File: src/rtl/csi2_px_deserializer_wide_if.sv
// csi2_px_deserializer_wide_if: AXI4-Stream bundle shared by the pixel deserializer's input and output sides
interface axi4_stream_if #(
    parameter int DW = 8
);
    localparam int KW = (DW + 7) / 8;
    logic [DW-1:0] tdata;
    logic [KW-1:0] tkeep;
    logic [KW-1:0] tstrb;
    logic          tvalid;
    logic          tready;
    logic          tlast;
    logic          tuser;
    logic          tid;
    logic          tdest;
    modport master(output tdata, tkeep, tstrb, tvalid, tlast, tuser, tid, tdest, input tready);
    modport slave(input tdata, tkeep, tstrb, tvalid, tlast, tuser, tid, tdest, output tready);
endinterface

File: src/rtl/csi2_px_deserializer_wide.sv
// csi2_px_deserializer_wide: splits each packed multi-pixel stream word into RATIO zero-extended beats, LSB pixel first
module csi2_px_deserializer_wide #(
    parameter int PX_W     = 10,
    parameter int IN_PX    = 4,
    parameter int OUT_PX   = 1,
    parameter int OUT_PX_W = 16
) (
    input  logic                 clk_i,
    input  logic                 rst_i,
    input  logic                 frame_start_i,
    axi4_stream_if.slave         pkt_i,
    axi4_stream_if.master        pkt_o,
    output logic [15:0]          line_px_o
);
    localparam int RATIO = IN_PX / OUT_PX;
    localparam int IW    = RATIO > 1 ? $clog2(RATIO) : 1;
    localparam int IN_W  = IN_PX * PX_W;

    if (IN_PX % OUT_PX != 0) begin : g_bad_ratio
        $error("IN_PX must be a multiple of OUT_PX");
    end
    if (OUT_PX_W < PX_W) begin : g_bad_width
        $error("OUT_PX_W must be at least PX_W");
    end

    logic [IN_W-1:0] data_q;
    logic            last_q;
    logic            user_q;
    logic            full_q;
    logic            start_q;
    logic [IW-1:0]   idx;
    logic            last_slice;
    logic            in_hs;
    logic            out_hs;
    logic [16:0]     line_sum;

    assign last_slice   = idx == IW'(RATIO - 1);
    assign pkt_i.tready = !full_q || (pkt_o.tready && last_slice);
    assign in_hs        = pkt_i.tvalid && pkt_i.tready;
    assign out_hs       = full_q && pkt_o.tready;
    assign line_sum     = {1'b0, line_px_o} + 17'(OUT_PX);

    // a new word may only land while the final slice of the held word leaves
    always_ff @(posedge clk_i or posedge rst_i) begin
        if (rst_i) begin
            data_q    <= '0;
            last_q    <= 1'b0;
            user_q    <= 1'b0;
            full_q    <= 1'b0;
            start_q   <= 1'b0;
            idx       <= '0;
            line_px_o <= '0;
        end else begin
            if (in_hs) begin
                data_q <= pkt_i.tdata;
                last_q <= pkt_i.tlast;
                user_q <= start_q;
                full_q <= 1'b1;
                idx    <= '0;
            end else if (out_hs) begin
                idx    <= last_slice ? '0 : idx + 1'b1;
                full_q <= !last_slice;
            end
            start_q <= frame_start_i || (start_q && !in_hs);
            if (out_hs)
                line_px_o <= pkt_o.tlast ? '0 : line_sum[16] ? 16'hFFFF : line_sum[15:0];
        end
    end

    for (genvar k = 0; k < OUT_PX; k++) begin : g_px
        assign pkt_o.tdata[k*OUT_PX_W +: OUT_PX_W] = OUT_PX_W'(data_q[(int'(idx) * OUT_PX + k) * PX_W +: PX_W]);
    end

    assign pkt_o.tvalid = full_q;
    assign pkt_o.tuser  = user_q && idx == '0;
    assign pkt_o.tlast  = last_q && last_slice;
    assign pkt_o.tkeep  = '1;
    assign pkt_o.tstrb  = '1;
    assign pkt_o.tid    = 1'b0;
    assign pkt_o.tdest  = 1'b0;
endmodule

File: src/flat_wrapper.sv
// flat-port wrapper written by rule: the top's interface ports become plain ports
module csi2_px_deserializer_wide_flat 
#(
    parameter int PX_W     = 10,
    parameter int IN_PX    = 4,
    parameter int OUT_PX   = 1,
    parameter int OUT_PX_W = 16
)
  (clk_i, rst_i, frame_start_i, line_px_o, pkt_i_tdata, pkt_i_tkeep, pkt_i_tstrb, pkt_i_tvalid, pkt_i_tlast, pkt_i_tuser, pkt_i_tid, pkt_i_tdest, pkt_i_tready, pkt_o_tdata, pkt_o_tkeep, pkt_o_tstrb, pkt_o_tvalid, pkt_o_tlast, pkt_o_tuser, pkt_o_tid, pkt_o_tdest, pkt_o_tready);
  axi4_stream_if #(.DW(40)) pkt_i_i ();
  axi4_stream_if #(.DW(16)) pkt_o_i ();
  input  logic clk_i;
  input  logic rst_i;
  input  logic frame_start_i;
  output logic [15:0] line_px_o;
  input wire logic [$bits(pkt_i_i.tdata)-1:0] pkt_i_tdata;
  input wire logic [$bits(pkt_i_i.tkeep)-1:0] pkt_i_tkeep;
  input wire logic [$bits(pkt_i_i.tstrb)-1:0] pkt_i_tstrb;
  input wire logic [$bits(pkt_i_i.tvalid)-1:0] pkt_i_tvalid;
  input wire logic [$bits(pkt_i_i.tlast)-1:0] pkt_i_tlast;
  input wire logic [$bits(pkt_i_i.tuser)-1:0] pkt_i_tuser;
  input wire logic [$bits(pkt_i_i.tid)-1:0] pkt_i_tid;
  input wire logic [$bits(pkt_i_i.tdest)-1:0] pkt_i_tdest;
  output wire logic [$bits(pkt_i_i.tready)-1:0] pkt_i_tready;
  output wire logic [$bits(pkt_o_i.tdata)-1:0] pkt_o_tdata;
  output wire logic [$bits(pkt_o_i.tkeep)-1:0] pkt_o_tkeep;
  output wire logic [$bits(pkt_o_i.tstrb)-1:0] pkt_o_tstrb;
  output wire logic [$bits(pkt_o_i.tvalid)-1:0] pkt_o_tvalid;
  output wire logic [$bits(pkt_o_i.tlast)-1:0] pkt_o_tlast;
  output wire logic [$bits(pkt_o_i.tuser)-1:0] pkt_o_tuser;
  output wire logic [$bits(pkt_o_i.tid)-1:0] pkt_o_tid;
  output wire logic [$bits(pkt_o_i.tdest)-1:0] pkt_o_tdest;
  input wire logic [$bits(pkt_o_i.tready)-1:0] pkt_o_tready;
  assign pkt_i_i.tdata = pkt_i_tdata;
  assign pkt_i_i.tkeep = pkt_i_tkeep;
  assign pkt_i_i.tstrb = pkt_i_tstrb;
  assign pkt_i_i.tvalid = pkt_i_tvalid;
  assign pkt_i_i.tlast = pkt_i_tlast;
  assign pkt_i_i.tuser = pkt_i_tuser;
  assign pkt_i_i.tid = pkt_i_tid;
  assign pkt_i_i.tdest = pkt_i_tdest;
  assign pkt_i_tready = pkt_i_i.tready;
  assign pkt_o_tdata = pkt_o_i.tdata;
  assign pkt_o_tkeep = pkt_o_i.tkeep;
  assign pkt_o_tstrb = pkt_o_i.tstrb;
  assign pkt_o_tvalid = pkt_o_i.tvalid;
  assign pkt_o_tlast = pkt_o_i.tlast;
  assign pkt_o_tuser = pkt_o_i.tuser;
  assign pkt_o_tid = pkt_o_i.tid;
  assign pkt_o_tdest = pkt_o_i.tdest;
  assign pkt_o_i.tready = pkt_o_tready;
  csi2_px_deserializer_wide #(.PX_W(PX_W), .IN_PX(IN_PX), .OUT_PX(OUT_PX), .OUT_PX_W(OUT_PX_W)) u_core (.clk_i(clk_i), .rst_i(rst_i), .frame_start_i(frame_start_i), .pkt_i(pkt_i_i), .pkt_o(pkt_o_i), .line_px_o(line_px_o));
endmodule
File: config.mk
export PLATFORM = asap7
export DESIGN_NAME = csi2_px_deserializer_wide_flat
export DESIGN_NICKNAME = d
export VERILOG_FILES = /design/src/rtl/csi2_px_deserializer_wide_if.sv /design/src/rtl/csi2_px_deserializer_wide.sv /design/src/flat_wrapper.sv
export SDC_FILE = /design/constraint.sdc
export NUM_CORES = 1
export LEC_CHECK = 0
export ABC_CLOCK_PERIOD_IN_PS = 539
export BUFFER_PORTS_ARGS = -buffer_cell BUFx2_ASAP7_75t_R
export CORE_UTILIZATION = 44
export CORNER = BC
export DETAILED_ROUTE_END_ITERATION = 16
export PLACE_DENSITY = 0.67
export SYNTH_ARGS = -nofsm -noshare
export SYNTH_HDL_FRONTEND = slang
export SYNTH_SLANG_ARGS = --single-unit
File: constraint.sdc
# times in ps, capacitances in fF
create_clock -name clk_i -period 539 [get_ports clk_i]
set_input_delay 26.95 -clock clk_i [delete_from_list [all_inputs] [get_ports clk_i]]
set_output_delay 26.95 -clock clk_i [all_outputs]
set_load 3 [all_outputs]
File: asap7_excerpts/config.mk
# Excerpt of asap7/config.mk
# The design's config.mk overrides what is set with ?=.
export DONT_USE_CELLS          = *x1p*_ASAP7* *xp*_ASAP7*
export DONT_USE_CELLS          += SDF* ICG*
export MIN_ROUTING_LAYER       ?= M2
export MIN_CLK_ROUTING_LAYER   ?= M4
export MAX_ROUTING_LAYER       ?= M7
File: asap7_excerpts/tech.lef
# Excerpt of asap7/lef/asap7_tech_1x_201209.lef
LAYER M1
  TYPE ROUTING ;
  DIRECTION VERTICAL ;
  PITCH 0.036 ;
  WIDTH 0.018 ;
END M1
LAYER M2
  TYPE ROUTING ;
  DIRECTION HORIZONTAL ;
  WIDTH 0.018 ;
  PITCH 0.045 0.036 ;
END M2
LAYER M3
  TYPE ROUTING ;
  DIRECTION VERTICAL ;
  PITCH 0.036 ;
  WIDTH 0.018 ;
END M3
LAYER M4
  TYPE ROUTING ;
  DIRECTION HORIZONTAL ;
  PITCH 0.048 ;
  WIDTH 0.024 ;
END M4
LAYER M5
  TYPE ROUTING ;
  DIRECTION VERTICAL ;
  PITCH 0.048 ;
  WIDTH 0.024 ;
END M5
LAYER M6
  TYPE ROUTING ;
  DIRECTION HORIZONTAL ;
  PITCH 0.064 ;
  WIDTH 0.032 ;
END M6
LAYER M7
  TYPE ROUTING ;
  DIRECTION VERTICAL ;
  PITCH 0.064 ;
  WIDTH 0.032 ;
  TYPE ROUTING ;
  DIRECTION VERTICAL ;
END M7
# Excerpt of asap7/lef/asap7sc7p5t_28_R_1x_220121a.lef
SITE asap7sc7p5t
  CLASS CORE ;
  SIZE 0.054 BY 0.270 ;
END asap7sc7p5t
File: asap7_excerpts/setRC.tcl
# Excerpt of asap7/setRC.tcl
# Resistance in kohm and capacitance in fF, per um of wire. Final timing uses extracted values instead.
set_layer_rc -layer M2 -resistance 4.62311E-02 -capacitance 1.84542E-01
set_layer_rc -layer M3 -resistance 3.63251E-02 -capacitance 1.53955E-01
set_layer_rc -layer M4 -resistance 2.03083E-02 -capacitance 1.89434E-01
set_layer_rc -layer M5 -resistance 1.93005E-02 -capacitance 1.71593E-01
set_layer_rc -layer M6 -resistance 1.18619E-02 -capacitance 1.76146E-01
set_layer_rc -layer M7 -resistance 1.25311E-02 -capacitance 1.47030E-01
set_wire_rc -signal -resistance 3.23151E-02 -capacitance 1.73323E-01
set_wire_rc -clock -resistance 5.13971E-02 -capacitance 1.44549E-01
File: asap7_excerpts/cells.lib
/* Excerpt of the cell library that the flow read, with its values unchanged. It holds, for a
   selection of cell families, the type with the most total area after synthesis of the first run.
   Some cells of the worst setup path after layout of the first run are included. Some of that
   path's arcs have their delay table, with only the index points near the path's slews and loads.
   All files have the units and conditions of the first. Other cells, attributes and tables are
   omitted. */
/* asap7/lib/NLDM/asap7sc7p5t_AO_RVT_FF_nldm_211120.lib.gz */
library (asap7sc7p5t_AO_RVT_FF_nldm_211120) {
  delay_model : table_lookup;
  capacitive_load_unit (1,ff);
  leakage_power_unit : "1pW";
  time_unit : "1ps";
  voltage_unit : "1V";
  nom_temperature : 0;
  nom_voltage : 0.77;
  operating_conditions (PVT_0P77V_0C) {
    process : 1;
    temperature : 0;
    voltage : 0.77;
  }
  lu_table_template (delay_template_7x7_x1) {
    variable_1 : input_net_transition;
    variable_2 : total_output_net_capacitance;
  }
  cell (AO21x1_ASAP7_75t_R) {
    area : 0.08748;
    leakage_power () {
      value : 82.0151;
    }
    pin (Y) {
      direction : output;
      function : "(A1 * A2) + (B)";
      max_capacitance : 46.08;
      timing () {
        related_pin : "A2";
        timing_sense : positive_unate;
        timing_type : combinational;
        cell_fall (delay_template_7x7_x1) {
          index_1 ("20, 40");
          index_2 ("0.72, 1.44");
          values ( \
            "17.4909, 19.6835", \
            "21.1703, 23.4258" \
          );
        }
      }
    }
    pin (A1) {
      direction : input;
      capacitance : 0.620008;
    }
    pin (A2) {
      direction : input;
      capacitance : 0.634173;
    }
    pin (B) {
      direction : input;
      capacitance : 0.634463;
    }
  }
}
/* asap7/lib/NLDM/asap7sc7p5t_INVBUF_RVT_FF_nldm_220122.lib.gz */
library (asap7sc7p5t_INVBUF_RVT_FF_nldm_211120) {
  lu_table_template (delay_template_7x7_x1) {
    variable_1 : input_net_transition;
    variable_2 : total_output_net_capacitance;
  }
  cell (BUFx2_ASAP7_75t_R) {
    area : 0.0729;
    leakage_power () {
      value : 86.9786;
    }
    pin (Y) {
      direction : output;
      function : "A";
      max_capacitance : 92.16;
    }
    pin (A) {
      direction : input;
      capacitance : 0.577042;
    }
  }
  cell (BUFx3_ASAP7_75t_R) {
    area : 0.08748;
    pin (Y) {
      direction : output;
      function : "A";
      max_capacitance : 92.16;
      timing () {
        related_pin : "A";
        timing_sense : positive_unate;
        timing_type : combinational;
        cell_rise (delay_template_7x7_x1) {
          index_1 ("10, 20");
          index_2 ("11.52, 23.04, 46.08");
          values ( \
            "22.9715, 33.2555, 53.6453", \
            "25.6585, 35.9459, 56.3511" \
          );
        }
        cell_fall (delay_template_7x7_x1) {
          index_1 ("5, 10");
          index_2 ("23.04, 46.08, 92.16");
          values ( \
            "30.376, 48.2728, 83.9723", \
            "31.9999, 49.9048, 85.5989" \
          );
        }
      }
    }
    pin (A) {
      direction : input;
      capacitance : 0.693513;
    }
  }
  cell (INVx1_ASAP7_75t_R) {
    area : 0.04374;
    leakage_power () {
      value : 32.6162;
    }
    pin (Y) {
      direction : output;
      function : "!A";
      max_capacitance : 46.08;
    }
    pin (A) {
      direction : input;
      capacitance : 0.683716;
    }
  }
}
/* asap7/lib/NLDM/asap7sc7p5t_OA_RVT_FF_nldm_211120.lib.gz */
library (asap7sc7p5t_OA_RVT_FF_nldm_211120) {
  lu_table_template (delay_template_7x7_x1) {
    variable_1 : input_net_transition;
    variable_2 : total_output_net_capacitance;
  }
  cell (OA21x2_ASAP7_75t_R) {
    area : 0.10206;
    leakage_power () {
      value : 118.393;
    }
    pin (Y) {
      direction : output;
      function : "(A1 * B) + (A2 * B)";
      max_capacitance : 92.16;
      timing () {
        related_pin : "A2";
        timing_sense : positive_unate;
        timing_type : combinational;
        cell_rise (delay_template_7x7_x1) {
          index_1 ("160, 320");
          index_2 ("1.44, 2.88, 5.76");
          values ( \
            "34.1235, 36.9987, 41.5767", \
            "41.4966, 44.7201, 49.645" \
          );
        }
      }
    }
    pin (A1) {
      direction : input;
      capacitance : 0.618357;
    }
    pin (A2) {
      direction : input;
      capacitance : 0.64849;
    }
    pin (B) {
      direction : input;
      capacitance : 0.636321;
    }
  }
}
/* asap7/lib/NLDM/asap7sc7p5t_SIMPLE_RVT_FF_nldm_211120.lib.gz */
library (asap7sc7p5t_SIMPLE_RVT_FF_nldm_250407) {
  lu_table_template (delay_template_7x7) {
    variable_1 : input_net_transition;
    variable_2 : total_output_net_capacitance;
  }
  cell (NAND2x1_ASAP7_75t_R) {
    area : 0.08748;
    pin (Y) {
      direction : output;
      function : "(!A) + (!B)";
      max_capacitance : 46.08;
      timing () {
        related_pin : "B";
        timing_sense : negative_unate;
        timing_type : combinational;
        cell_rise (delay_template_7x7) {
          index_1 ("40, 80");
          index_2 ("23.04, 46.08");
          values ( \
            "77.6117, 138.115", \
            "91.7357, 152.261" \
          );
        }
      }
    }
    pin (A) {
      direction : input;
      capacitance : 1.07898;
    }
    pin (B) {
      direction : input;
      capacitance : 1.08055;
    }
  }
  cell (NOR2x1_ASAP7_75t_R) {
    area : 0.08748;
    pin (Y) {
      direction : output;
      function : "(!A * !B)";
      max_capacitance : 46.08;
      timing () {
        related_pin : "B";
        timing_sense : negative_unate;
        timing_type : combinational;
        cell_fall (delay_template_7x7) {
          index_1 ("40, 80, 160");
          index_2 ("1.44, 2.88, 5.76");
          values ( \
            "14.5169, 20.0074, 28.5541", \
            "18.6409, 25.8586, 37.1815", \
            "24.149, 33.5791, 48.4299" \
          );
        }
      }
    }
    pin (A) {
      direction : input;
      capacitance : 1.08944;
    }
    pin (B) {
      direction : input;
      capacitance : 1.10419;
    }
  }
}
/* asap7/lib/NLDM/asap7sc7p5t_SEQ_RVT_FF_nldm_220123.lib */
library (asap7sc7p5t_SEQ_RVT_FF_nldm_220123) {
  lu_table_template (delay_template_7x7) {
    variable_1 : input_net_transition;
    variable_2 : total_output_net_capacitance;
  }
  cell (DFFASRHQNx1_ASAP7_75t_R) {
    area : 0.37908;
    leakage_power () {
      value : 190.671;
    }
    pin (QN) {
      direction : output;
      function : "IQN";
      max_capacitance : 46.08;
      timing () {
        related_pin : "CLK";
        timing_sense : non_unate;
        timing_type : rising_edge;
        cell_rise (delay_template_7x7) {
          index_1 ("10, 20");
          index_2 ("0.72, 1.44");
          values ( \
            "38.459, 42.001", \
            "41.1668, 44.7092" \
          );
        }
      }
    }
    pin (CLK) {
      direction : input;
      capacitance : 0.503152;
    }
    pin (D) {
      direction : input;
      capacitance : 0.623429;
    }
    pin (RESETN) {
      direction : input;
      capacitance : 0.802909;
    }
    pin (SETN) {
      direction : input;
      capacitance : 1.16446;
    }
    ff (IQN,IQNN) {
      clear : "!SETN";
      clocked_on : "CLK";
      next_state : "!D";
      preset : "!RESETN";
    }
  }
}
The excerpt's cells in the synthesized netlist of the first run
{"cell": "DFFASRHQNx1", "n": 62, "total_area_um2": 23.503}
{"cell": "AO21x1", "n": 77, "total_area_um2": 6.736}
{"cell": "OA21x2", "n": 44, "total_area_um2": 4.491}
{"cell": "INVx1", "n": 63, "total_area_um2": 2.756}
{"cell": "BUFx2", "n": 35, "total_area_um2": 2.552}
{"cell": "NAND2x1", "n": 15, "total_area_um2": 1.312}
{"cell": "NOR2x1", "n": 14, "total_area_um2": 1.225}
{"cell": "BUFx3", "n": 1, "total_area_um2": 0.087}
{"cell": "types not in the excerpt (21)", "n": 75, "total_area_um2": 7.917}
{"cell": "all cells", "n": 386, "total_area_um2": 50.578}

Slew, load and delay along the final worst setup path of the first run
With extracted wires. A load is pins plus wire; the timer also models wire resistance, so a delay can differ from the table's value at that load.
{"block": "layout_launch", "path_type": "register to register", "launch_clock_arrival_ps": 44.8}
{"cell": "DFFASRHQNx1", "pins": "CLK -> QN", "edges": "rise -> rise", "input_wire_delay_ps": 0.0, "in_slew_ps": 14.6, "fanout": 1, "load_fF": 0.70, "cell_delay_ps": 39.6, "t_out_ps": 84.4}
{"cell": "BUFx3", "pins": "A -> Y", "edges": "rise -> rise", "input_wire_delay_ps": 0.0, "in_slew_ps": 13.0, "fanout": 44, "load_fF": 41.62, "cell_delay_ps": 44.8, "t_out_ps": 129.2}
{"cell": "NOR2x1", "pins": "B -> Y", "edges": "rise -> fall", "input_wire_delay_ps": 6.7, "in_slew_ps": 97.1, "fanout": 2, "load_fF": 1.81, "cell_delay_ps": 21.8, "t_out_ps": 157.7}
{"cell": "AO21x1", "pins": "A2 -> Y", "edges": "fall -> fall", "input_wire_delay_ps": 0.1, "in_slew_ps": 28.0, "fanout": 1, "load_fF": 0.79, "cell_delay_ps": 19.2, "t_out_ps": 176.9}
{"cell": "BUFx3", "pins": "A -> Y", "edges": "fall -> fall", "input_wire_delay_ps": 0.1, "in_slew_ps": 7.9, "fanout": 45, "load_fF": 37.43, "cell_delay_ps": 26.4, "t_out_ps": 203.4}
{"cell": "NAND2x1", "pins": "B -> Y", "edges": "fall -> rise", "input_wire_delay_ps": 2.7, "in_slew_ps": 76.6, "fanout": 43, "load_fF": 35.39, "cell_delay_ps": 113.1, "t_out_ps": 319.1}
{"cell": "OA21x2", "pins": "A2 -> Y", "edges": "rise -> rise", "input_wire_delay_ps": 22.5, "in_slew_ps": 250.3, "fanout": 1, "load_fF": 0.74, "cell_delay_ps": 36.8, "t_out_ps": 378.4}
{"block": "layout_capture", "arrival_ps": 378.5, "required_ps": 570.6, "slack_ps": 192.2}

==> out/metrics.yaml, run 1 <==
status: "finished clean"
worstPathRequired_ps: 571
grt_use_m4_pct: 2.86
coreArea_um2: 113
synth_seq_cells: 62
worstHoldStart: "frame_start_i"
wl_per_cell_um: 1.67
cpMostUsedCell: "BUFx3"
clk_pin_slew_worst_paths_ps: 15
busiest_layer: "M2"
ctsRootBufferMaster: "BUFx4"
layout_commonest_cell: "BUFx2"
setup-violations-final: 0
crit_type: "register to register"
drc: 0
cp-end-kind: "register"
rows: 39
irDropWorstVdd_mv: 3.80
clock_latency_ps: 46
first_global_vias: 3732
rsz0062_at_grt: "no"
seq_area_frac_synth_pct: 46.5
portBuffers: 75
leakage_nw: 29.2
async_reset_ff_share_pct: 100
nets: 610
synth_top_area_share_pct: 46.5
drive_gt1_share_pct: 37.9
gp_congestion: 0.549
fin_area_um2: 64.0
r2r_start: "u_core.idx[1]"
ys_dominant_reg_cell: "DFFASRHQNx1"
arrival_ps: 378
power_density_nw_per_um2: 15100
final_antenna_net_count: 0
cp_slowest_cell: "NAND2x1"
path_max_fanout: 45
crit_chain: "BUFx3 -> NOR2x1 -> AO21x1 -> BUFx3 -> NAND2x1 -> OA21x2"
synth_top_area_cell: "DFFASRHQNx1"
synthTopCellsByArea: "DFFASRHQNx1, AO21x1, OA21x2"
htreeDepth: 3
final.setup.worst_slack_ps: 192
yosysUniqueCellTypes: 29
synthesis.area_um2: 50.6
slew_headroom_pct: 21.8
cp_top_family: "simple AND/OR/NAND/NOR gates"
cpPeakStageDelay_ps: 113
grt-ovfl-total: 0
post-cts-setup-buffers: 0
avgSynthCellArea_um2: 0.131
tightestPinTransition_ps: 250
hold_violations: 0
worst-path-buf-inv: 2
final_cell_mix: "BUFx2, AO21x1, TIEHIx1"
synth-warning-count: 1
layout.cells.non_filler: 634
start_util_pct: 44.9
areaGrowthSynthToFinish_pct: 26.6
clock-sinks: 62
synth-compound-area-share_pct: 30.6
dp_slack_ps: 196
grtUsagem2_pct: 18.1
min_period_ps: 347
cap_violations: 0
die_width_um: 12.7
fillCellCount: 620
hold_class: "input port to register"
drt-initial-drc-count: 73
cts_buffers: 9
slew_viol_final: 0
fin_skew_ps: 2.78
dieArea_um2: 162
grt_pass1_wl_mm: 1.73
synth_comb_area_leader: "compound AO/OA/AOI/OAI gates"
dp_hpwl_um: 747
fmax_mhz: 2880
grt_usage_pct: 8.14
vias_per_cell: 6.24
wl_mm: 1.06
worstSetupStartpoint: "u_core.idx[1]"
synth_xor_area_share_pct: 0
setup_tns_ps: 0
ios: 101
synthAdderAreaFrac_pct: 0
dr.pass1.iters: 4
cts_tree: "done"
netlist_instances: 386
diodes: 0
clk_path_buf_depth: 2
critical_path.startpoint_type: "register"
synth-simple-area-share_pct: 11.6
period_share_pct: 64.3
grt_max_degree: 63
placed_area_um2: 58.9
use_m3_pct: 16.2
dpl.cell_count: 576
via_count: 3955
die_h_um: 12.7
==> where the power goes <==
group,switching [W],internal [W]
Sequential,0.0000501,0.000273
Clock,0.0000616,0.0000967
Combinational,0.000235,0.000253
Total,0.000347,0.000623
==> tightest hold or removal path: cells and delay by family <==
family	cells	cell delay, ps
AO/OA/AOI/OAI	1	12
buffers and inverters	2	23
==> final cells by class <==
cell class / instances / area (um^2) / area share, %
clock buffers: 15 / 2.04 / 3.19
clock inverters: 1 / 0.0729 / 0.114
inverters: 65 / 2.89 / 4.51
multi-input cells: 220 / 21.3 / 33.3
flip-flops and latches: 62 / 23.5 / 36.7
well taps: 78 / 2.27 / 3.55
tie cells: 74 / 3.24 / 5.05
repair buffers: 119 / 8.70 / 13.6
==> flip-flops by register name, summed over array words and instances (netlist names) <==
signal,count
u_core.data_q,40
u_core.line_px_o,16
u_core.idx,2
u_core.last_q,1
u_core.pkt_o.tvalid,1
u_core.start_q,1
u_core.user_q,1
==> routing by layer <==
layer	vias up	routed length (um)
M4	49	109
M3	252	523
M2	2115	386
M7	-	0
M5	0	39
M1	1539	-
M6	0	0
==> timing repair <==
item	CTS	global route
resized for setup	0	0
hold buffers	42	0
hold endpoints to repair	42	0
==> worst paths after layout <==
path	end	slack, ps	cells after the start
max in group asynchronous	u_core.data_q[14]	471	2
setup / recovery	u_core.data_q[35]	192	6
hold / removal	u_core.start_q	4	3
setup reg to reg	u_core.data_q[35]	192	6
min in group asynchronous	u_core.line_px_o[12]	22	2
hold reg to reg	u_core.line_px_o[6]	41	1
==> metrics by stage <==
| step | power (W) | util [%] | hold WS [ps] |
|---|---|---|---|
| after floorplan | 0.000732 | - | 28.3 |
| after global placement | 0.000806 | 52.3 | 39.9 |
| after detailed placement | 0.000809 | 52.3 | 40.4 |
| after CTS | 0.000973 | 56.9 | 3.33 |
| after global routing | 0.00100 | 56.9 | 2.60 |
| final | 0.000969 | 56.9 | 4.28 |
==> synth_stat cells (all sizes together) (2+ instances only) <==
master	count
AND2	3
AND3	4
AND4	2
AO21	77
AO22	2
AO32	5
AOI21	3
AOI22	2
BUF	37
DFFASRHQN	62
INV	65
NAND2	15
NOR2	14
OA21	44
OA211	18
OAI21	3
OR2	6
OR3	12
OR4	6
==> cell families (layout without fill, tap and decap cells) <==
family          after synthesis  after routing
other cells                   2             74
simple gates                 64             64
buf+inv                     102            200
compound gates              156            156
flops                        62             62
(Power assumes the default switching activity.)
==> inputs of run 2 (changes only) <==
--- a/config.mk
+++ b/config.mk
@@ -5,7 +5,7 @@
 export SDC_FILE = /design/constraint.sdc
 export NUM_CORES = 1
 export LEC_CHECK = 0
-export ABC_CLOCK_PERIOD_IN_PS = 539
+export ABC_CLOCK_PERIOD_IN_PS = 333
 export BUFFER_PORTS_ARGS = -buffer_cell BUFx2_ASAP7_75t_R
 export CORE_UTILIZATION = 44
 export CORNER = BC
==> constraint.sdc (replaced) <==
# times in ps, capacitances in fF
create_clock -name clk_i -period 333 [get_ports clk_i]
set_input_delay 16.65 -clock clk_i [delete_from_list [all_inputs] [get_ports clk_i]]
set_output_delay 16.65 -clock clk_i [all_outputs]
set_load 3 [all_outputs]
==> out/metrics.yaml, run 2 (synthesized netlist as in run 1, its figures left out) <==
wl_per_cell_um: 1.68  # was 1.67 um
setup-violations-final: 0  # unchanged
drive_gt1_share_pct: 42.3  # was 37.9%
clock-sinks: 62  # unchanged
slew_headroom_pct: 33.4  # was 21.8%
grt_usage_pct: 8.79  # was 8.14%
critical_path.startpoint_type: "register"  # unchanged
dp_hpwl_um: 752  # was 747 um
worstPathRequired_ps: 316  # was 571 ps
dieArea_um2: 162  # unchanged
fmax_mhz: 3760
vias_per_cell: 6.16  # was 6.24
drc: 0  # unchanged
setup_tns_ps: 0  # unchanged
cp-end-kind: "output pin"  # was register
arrival_ps: 249  # was 378 ps
fin_skew_ps: 2.55  # was 2.78 ps
via_count: 4166  # was 3,955
path_max_fanout: 15  # was 45
clk_path_buf_depth: 2  # unchanged
htreeDepth: 3  # unchanged
final_antenna_net_count: 0  # unchanged
die_h_um: 12.7  # unchanged
start_util_pct: 44.9  # unchanged
ctsRootBufferMaster: "BUFx4"  # unchanged
status: "finished clean"  # unchanged
power_density_nw_per_um2: 23200  # was 15,100 nW/um^2
largest-register: "u_core.data_q"  # unchanged
rsz0062_at_grt: "no"  # unchanged
period_share_pct: 79.8
die_width_um: 12.7  # unchanged
cts_buffers: 9  # unchanged
dr.pass1.iters: 4  # unchanged
nets: 653  # was 610
min_period_ps: 266
tightestPinTransition_ps: 213  # was 250 ps
cap_violations: 0  # unchanged
grt_pass1_wl_mm: 1.87  # was 1.73 mm
clock_latency_ps: 45  # was 46 ps
first_global_vias: 4020  # was 3,732
grt_max_degree: 63  # unchanged
areaGrowthSynthToFinish_pct: 32.3  # was 26.6%
irDropWorstVdd_mv: 8.91  # was 3.80 mV
slew_viol_final: 0  # unchanged
leakage_nw: 30.8  # was 29.2 nW
wl_mm: 1.14  # was 1.06 mm
ios: 101  # unchanged
reg_top3: "u_core.data_q (40), u_core.line_px_o (16), u_core.idx (2)"  # unchanged
clk_pin_slew_worst_paths_ps: 15  # about the same
hold_violations: 0  # unchanged
coreArea_um2: 113  # unchanged
drt-initial-drc-count: 87  # was 73
gp_congestion: 0.535  # was 0.549
cts_tree: "done"  # unchanged
portBuffers: 75  # unchanged
crit_type: "register to output pin"  # was register to register
layout_commonest_cell: "BUFx2"  # unchanged
largest_register_ffs: 40  # unchanged
rows: 39  # unchanged
hold_class: "input port to register"  # unchanged
grt-ovfl-total: 0  # unchanged
fin_util_pct: 59.4  # was 56.9%
final_cell_mix: "BUFx2, AO21x1, TIEHIx1"  # unchanged
diodes: 0  # unchanged
## run 2: cell types whose count changed in the layout (fill, tap and decap cells not counted)
cell,previous run,this run
BUFx6f,0,1
INVx3,1,0
BUFx8,2,4
BUFx12,3,0
BUFx2,118,161
## run 2: critical path: stages (launching register included)
cell         delay (ps)
DFFASRHQNx1          78
INVx1                43
OA211x2              45
AO21x1               18
BUFx2                18
## run 2: where the power goes
group | switching [W] | internal, W | leakage (nW) | total, W
registers | 0.0000833 | 0.000442 | 7.29 | 0.000525
logic | 0.000385 | 0.000418 | 22.1 | 0.000803
clock network | 0.0000950 | 0.000125 | 1.38 | 0.000220
## run 2: final timing paths
kind	endpoint	startpoint	cells after the start	slack [ps]
worst min-delay path	u_core.idx[1]	pkt_o_tready	3	2
worst max-delay path	pkt_o_tdata[5]	u_core.idx[0]	4	67
worst max register to register	u_core.data_q[17]	u_core.idx[0]	5	98
min in group asynchronous	u_core.line_px_o[10]	rst_i	2	12
worst min register to register	u_core.line_px_o[6]	u_core.line_px_o[6]	1	41
max in group asynchronous	u_core.line_px_o[3]	rst_i	2	274
## run 2: layout make-up
cell class	count	area [um^2]
inverters	65	2.89
flip-flops and latches	62	23.5
clock buffers	15	1.76
repair buffers	162	11.9
fillers	643	45.7
well taps	78	2.27
multi-input cells	220	21.3
tie cells	74	3.24
## run 2: timing repair
action / CTS / global route
endpoints found under the hold margin: 42 / 0
hold buffers: 84 / 0
resized for setup: 0 / 0
setup buffers: 0 / 0
## run 2: per-stage QoR
stage | hold slack, ps | instances | total power (W) | worst slack [ps] | area [um^2]
finish | 2.12 | 676 | 0.00155 | 67.1 | 66.9
global route | 0.708 | 676 | 0.00161 | 56.7 | 66.9
CTS | 0.225 | 676 | 0.00155 | 68.0 | 66.9
detailed placement | 30.1 | 577 | 0.00131 | 112 | 59.0
global placement | 30.4 | 577 | 0.00131 | 112 | 59.0
floorplan | 18.0 | 458 | 0.00118 | 144 | 53.7
## run 2: metal layers
layer,track usage (%),routed length (um)
M2,18.4,401
M3,18.6,581
M4,2.93,107
M5,3.10,44
M6,0,0
M7,0,0
==> inputs of run 3 (changes only) <==
--- a/config.mk
+++ b/config.mk
@@ -5,7 +5,7 @@
 export SDC_FILE = /design/constraint.sdc
 export NUM_CORES = 1
 export LEC_CHECK = 0
-export ABC_CLOCK_PERIOD_IN_PS = 333
+export ABC_CLOCK_PERIOD_IN_PS = 250
 export BUFFER_PORTS_ARGS = -buffer_cell BUFx2_ASAP7_75t_R
 export CORE_UTILIZATION = 44
 export CORNER = BC
==> constraint.sdc (replaced) <==
# times in ps, capacitances in fF
create_clock -name clk_i -period 250 [get_ports clk_i]
set_input_delay 12.5 -clock clk_i [delete_from_list [all_inputs] [get_ports clk_i]]
set_output_delay 12.5 -clock clk_i [all_outputs]
set_load 3 [all_outputs]
==> out/metrics.yaml, run 3 (synthesized netlist as in run 1, its figures left out) <==
status: "finished clean"  # unchanged
holdPathStages: 4  # was 3
critical_path.startpoint_type: "register"  # unchanged
tightestPinTransition_ps: 129  # was 213 ps
dp_hpwl_um: 773  # was 752 um
diodes: 0  # unchanged
hold_violations: 0  # unchanged
htreeDepth: 3  # unchanged
r2r_cells: 4  # was 5
grt_usage_pct: 8.61  # was 8.79%
vias_per_cell: 6.12  # was 6.16
r2r_start: "u_core.line_px_o[2]"  # was u_core.idx[0]
grt_pass1_wl_mm: 1.85  # was 1.87 mm
die_h_um: 12.7  # unchanged
leakage_nw: 31.9  # was 30.8 nW
dieArea_um2: 162  # unchanged
grt-ovfl-total: 0  # unchanged
power_density_nw_per_um2: 31100  # was 23,200 nW/um^2
ctsRootBufferMaster: "BUFx4"  # unchanged
min_period_ps: 230
clk_pin_slew_worst_paths_ps: 16  # was 15 ps
fin_skew_ps: 3.05  # was 2.55 ps
cts_resized: 0  # unchanged
nets: 661  # was 653
areaGrowthSynthToFinish_pct: 34.4  # was 32.3%
final_cell_mix: "BUFx2, AO21x1, TIEHIx1"  # unchanged
arrival_ps: 217  # was 249 ps
crit_type: "register to output pin"  # unchanged
largest_register_ffs: 40  # unchanged
whs_ps: 1.27  # was 2.12 ps
clock_latency_ps: 46  # was 45 ps
r2r_setup_slack_ps: 40  # was 98 ps
drc: 0  # unchanged
fillCellCount: 606  # was 643
clock-sinks: 62  # unchanged
cp_slowest_cell: "DFFASRHQNx1"  # unchanged
via_count: 4192  # was 4,166
setup_tns_ps: 0  # unchanged
hold_class: "input port to register"  # unchanged
largest-register: "u_core.data_q"  # unchanged
drt-initial-drc-count: 103  # was 87
fin_util_pct: 60.4  # was 59.4%
slew_viol_final: 0  # unchanged
path_max_fanout: 44  # was 15
cp_top_family: "buffers and inverters"  # was flip-flops
wl_m3_um: 567  # was 581 um
min_to: "u_core.start_q"  # was u_core.idx[1]
gp_congestion: 0.528  # was 0.535
cap_violations: 0  # unchanged
worstHoldStart: "frame_start_i"  # was pkt_o_tready
dp_slack_ps: 39.6  # was 112 ps
rsz0062_at_grt: "no"  # unchanged
first_global_vias: 3966  # was 4,020
die_width_um: 12.7  # unchanged
ios: 101  # unchanged
m2Wirelength_um: 417  # was 401 um
top_layer: "M5"  # unchanged
setup-violations-final: 0  # unchanged
layout_commonest_cell: "BUFx2"  # unchanged
irDropWorstVdd_mv: 9.37  # was 8.91 mV
dr.pass1.iters: 4  # unchanged
rr_endpoint: "u_core.line_px_o[11]"  # was u_core.data_q[17]
worst-path-buf-inv: 2  # unchanged
final.setup.worst_slack_ps: 20.3  # was 67.1 ps
multi_input_comb_area_um2: 21.3  # unchanged
cts_buffers: 9  # unchanged
reg_top3: "u_core.data_q (40), u_core.line_px_o (16), u_core.idx (2)"  # unchanged
clk_path_buf_depth: 2  # unchanged
cts_tree: "done"  # unchanged
coreArea_um2: 113  # unchanged
dr_wl_m4_um: 103  # was 107 um
fmax_mhz: 4350
crit_chain: "NOR2x1 -> AO21x1 -> BUFx3 -> BUFx2"  # was INVx1 -> OA211x2 -> AO21x1 -> BUFx2
cpPeakStageDelay_ps: 55  # was 78 ps
slew_headroom_pct: 59.6  # was 33.4%
grt_max_degree: 45  # was 63
wl_mm: 1.13  # was 1.14 mm
wl_per_cell_um: 1.64  # was 1.68 um
cp-end-kind: "output pin"  # unchanged
worstPathRequired_ps: 238  # was 316 ps
seq_area_um2: 23.5  # unchanged
rows: 39  # unchanged
final_antenna_net_count: 0  # unchanged
portBuffers: 75  # unchanged
drive_gt1_share_pct: 43.2  # was 42.3%
start_util_pct: 44.9  # unchanged
period_share_pct: 91.9
==> run 3: cell types whose count changed in the layout (fill, tap and decap cells not counted), sizes merged <==
cell,before,now
INV,65,66
BUF,177,185
==> run 3: per-layer routing <==
metal	vias to the layer above	track usage (%)
M6	0	0
M4	48	3.08
M5	0	2.50
M7	-	0
M3	230	17.6
M1	1641	-
M2	2273	19.1
==> run 3: where the power goes <==
part           switching [W]  leakage [nW]  total (W)  internal, W
Sequential          0.000103          7.29   0.000691     0.000588
Clock               0.000133          1.71   0.000333     0.000200
Combinational       0.000522          22.9    0.00109     0.000570
==> run 3: timing repair <==
action                     in CTS  in global routing
hold endpoints to repair       79                  0
hold buffers                   86                  0
setup buffers                   0                  1
setup endpoints to repair       0                  1
==> run 3: tightest hold or removal path: stages <==
cell	delay, ps
BUFx2	10
BUFx2	12
BUFx2	12
AO21x1	12
==> run 3: stage by stage <==
stage | instances | instance area [um^2] | power, W
finish | 685 | 68.0 | 0.00212
global route | 685 | 68.0 | 0.00219
CTS | 684 | 67.9 | 0.00212
detailed placement | 582 | 59.6 | 0.00176
global placement | 582 | 59.6 | 0.00175
floorplan | 458 | 53.7 | 0.00158
==> run 3: how the worst max path moves through the flow <==
stage	to	cells after the start	slack [ps]	from
3_5_place_dp	u_core.data_q[20]	5	40	u_core.idx[0]
4_1_cts	pkt_i_tready	4	8	u_core.idx[0]
2_1_floorplan	u_core.line_px_o[10]	5	61	u_core.line_px_o[3]
3_3_place_gp	u_core.data_q[21]	5	40	u_core.idx[0]
5_1_grt	pkt_o_tdata[5]	5	12	u_core.idx[1]
6_report	pkt_i_tready	4	20	u_core.idx[0]
==> run 3: layout make-up <==
class	count	share of cell area (%)
sequential	62	34.6
multi-input combinational	220	31.4
timing repair buffer	170	18.7
tie	74	4.76
inverter	65	4.25
tap	78	3.34
clock buffer	15	2.92
clock inverter	1	0.129
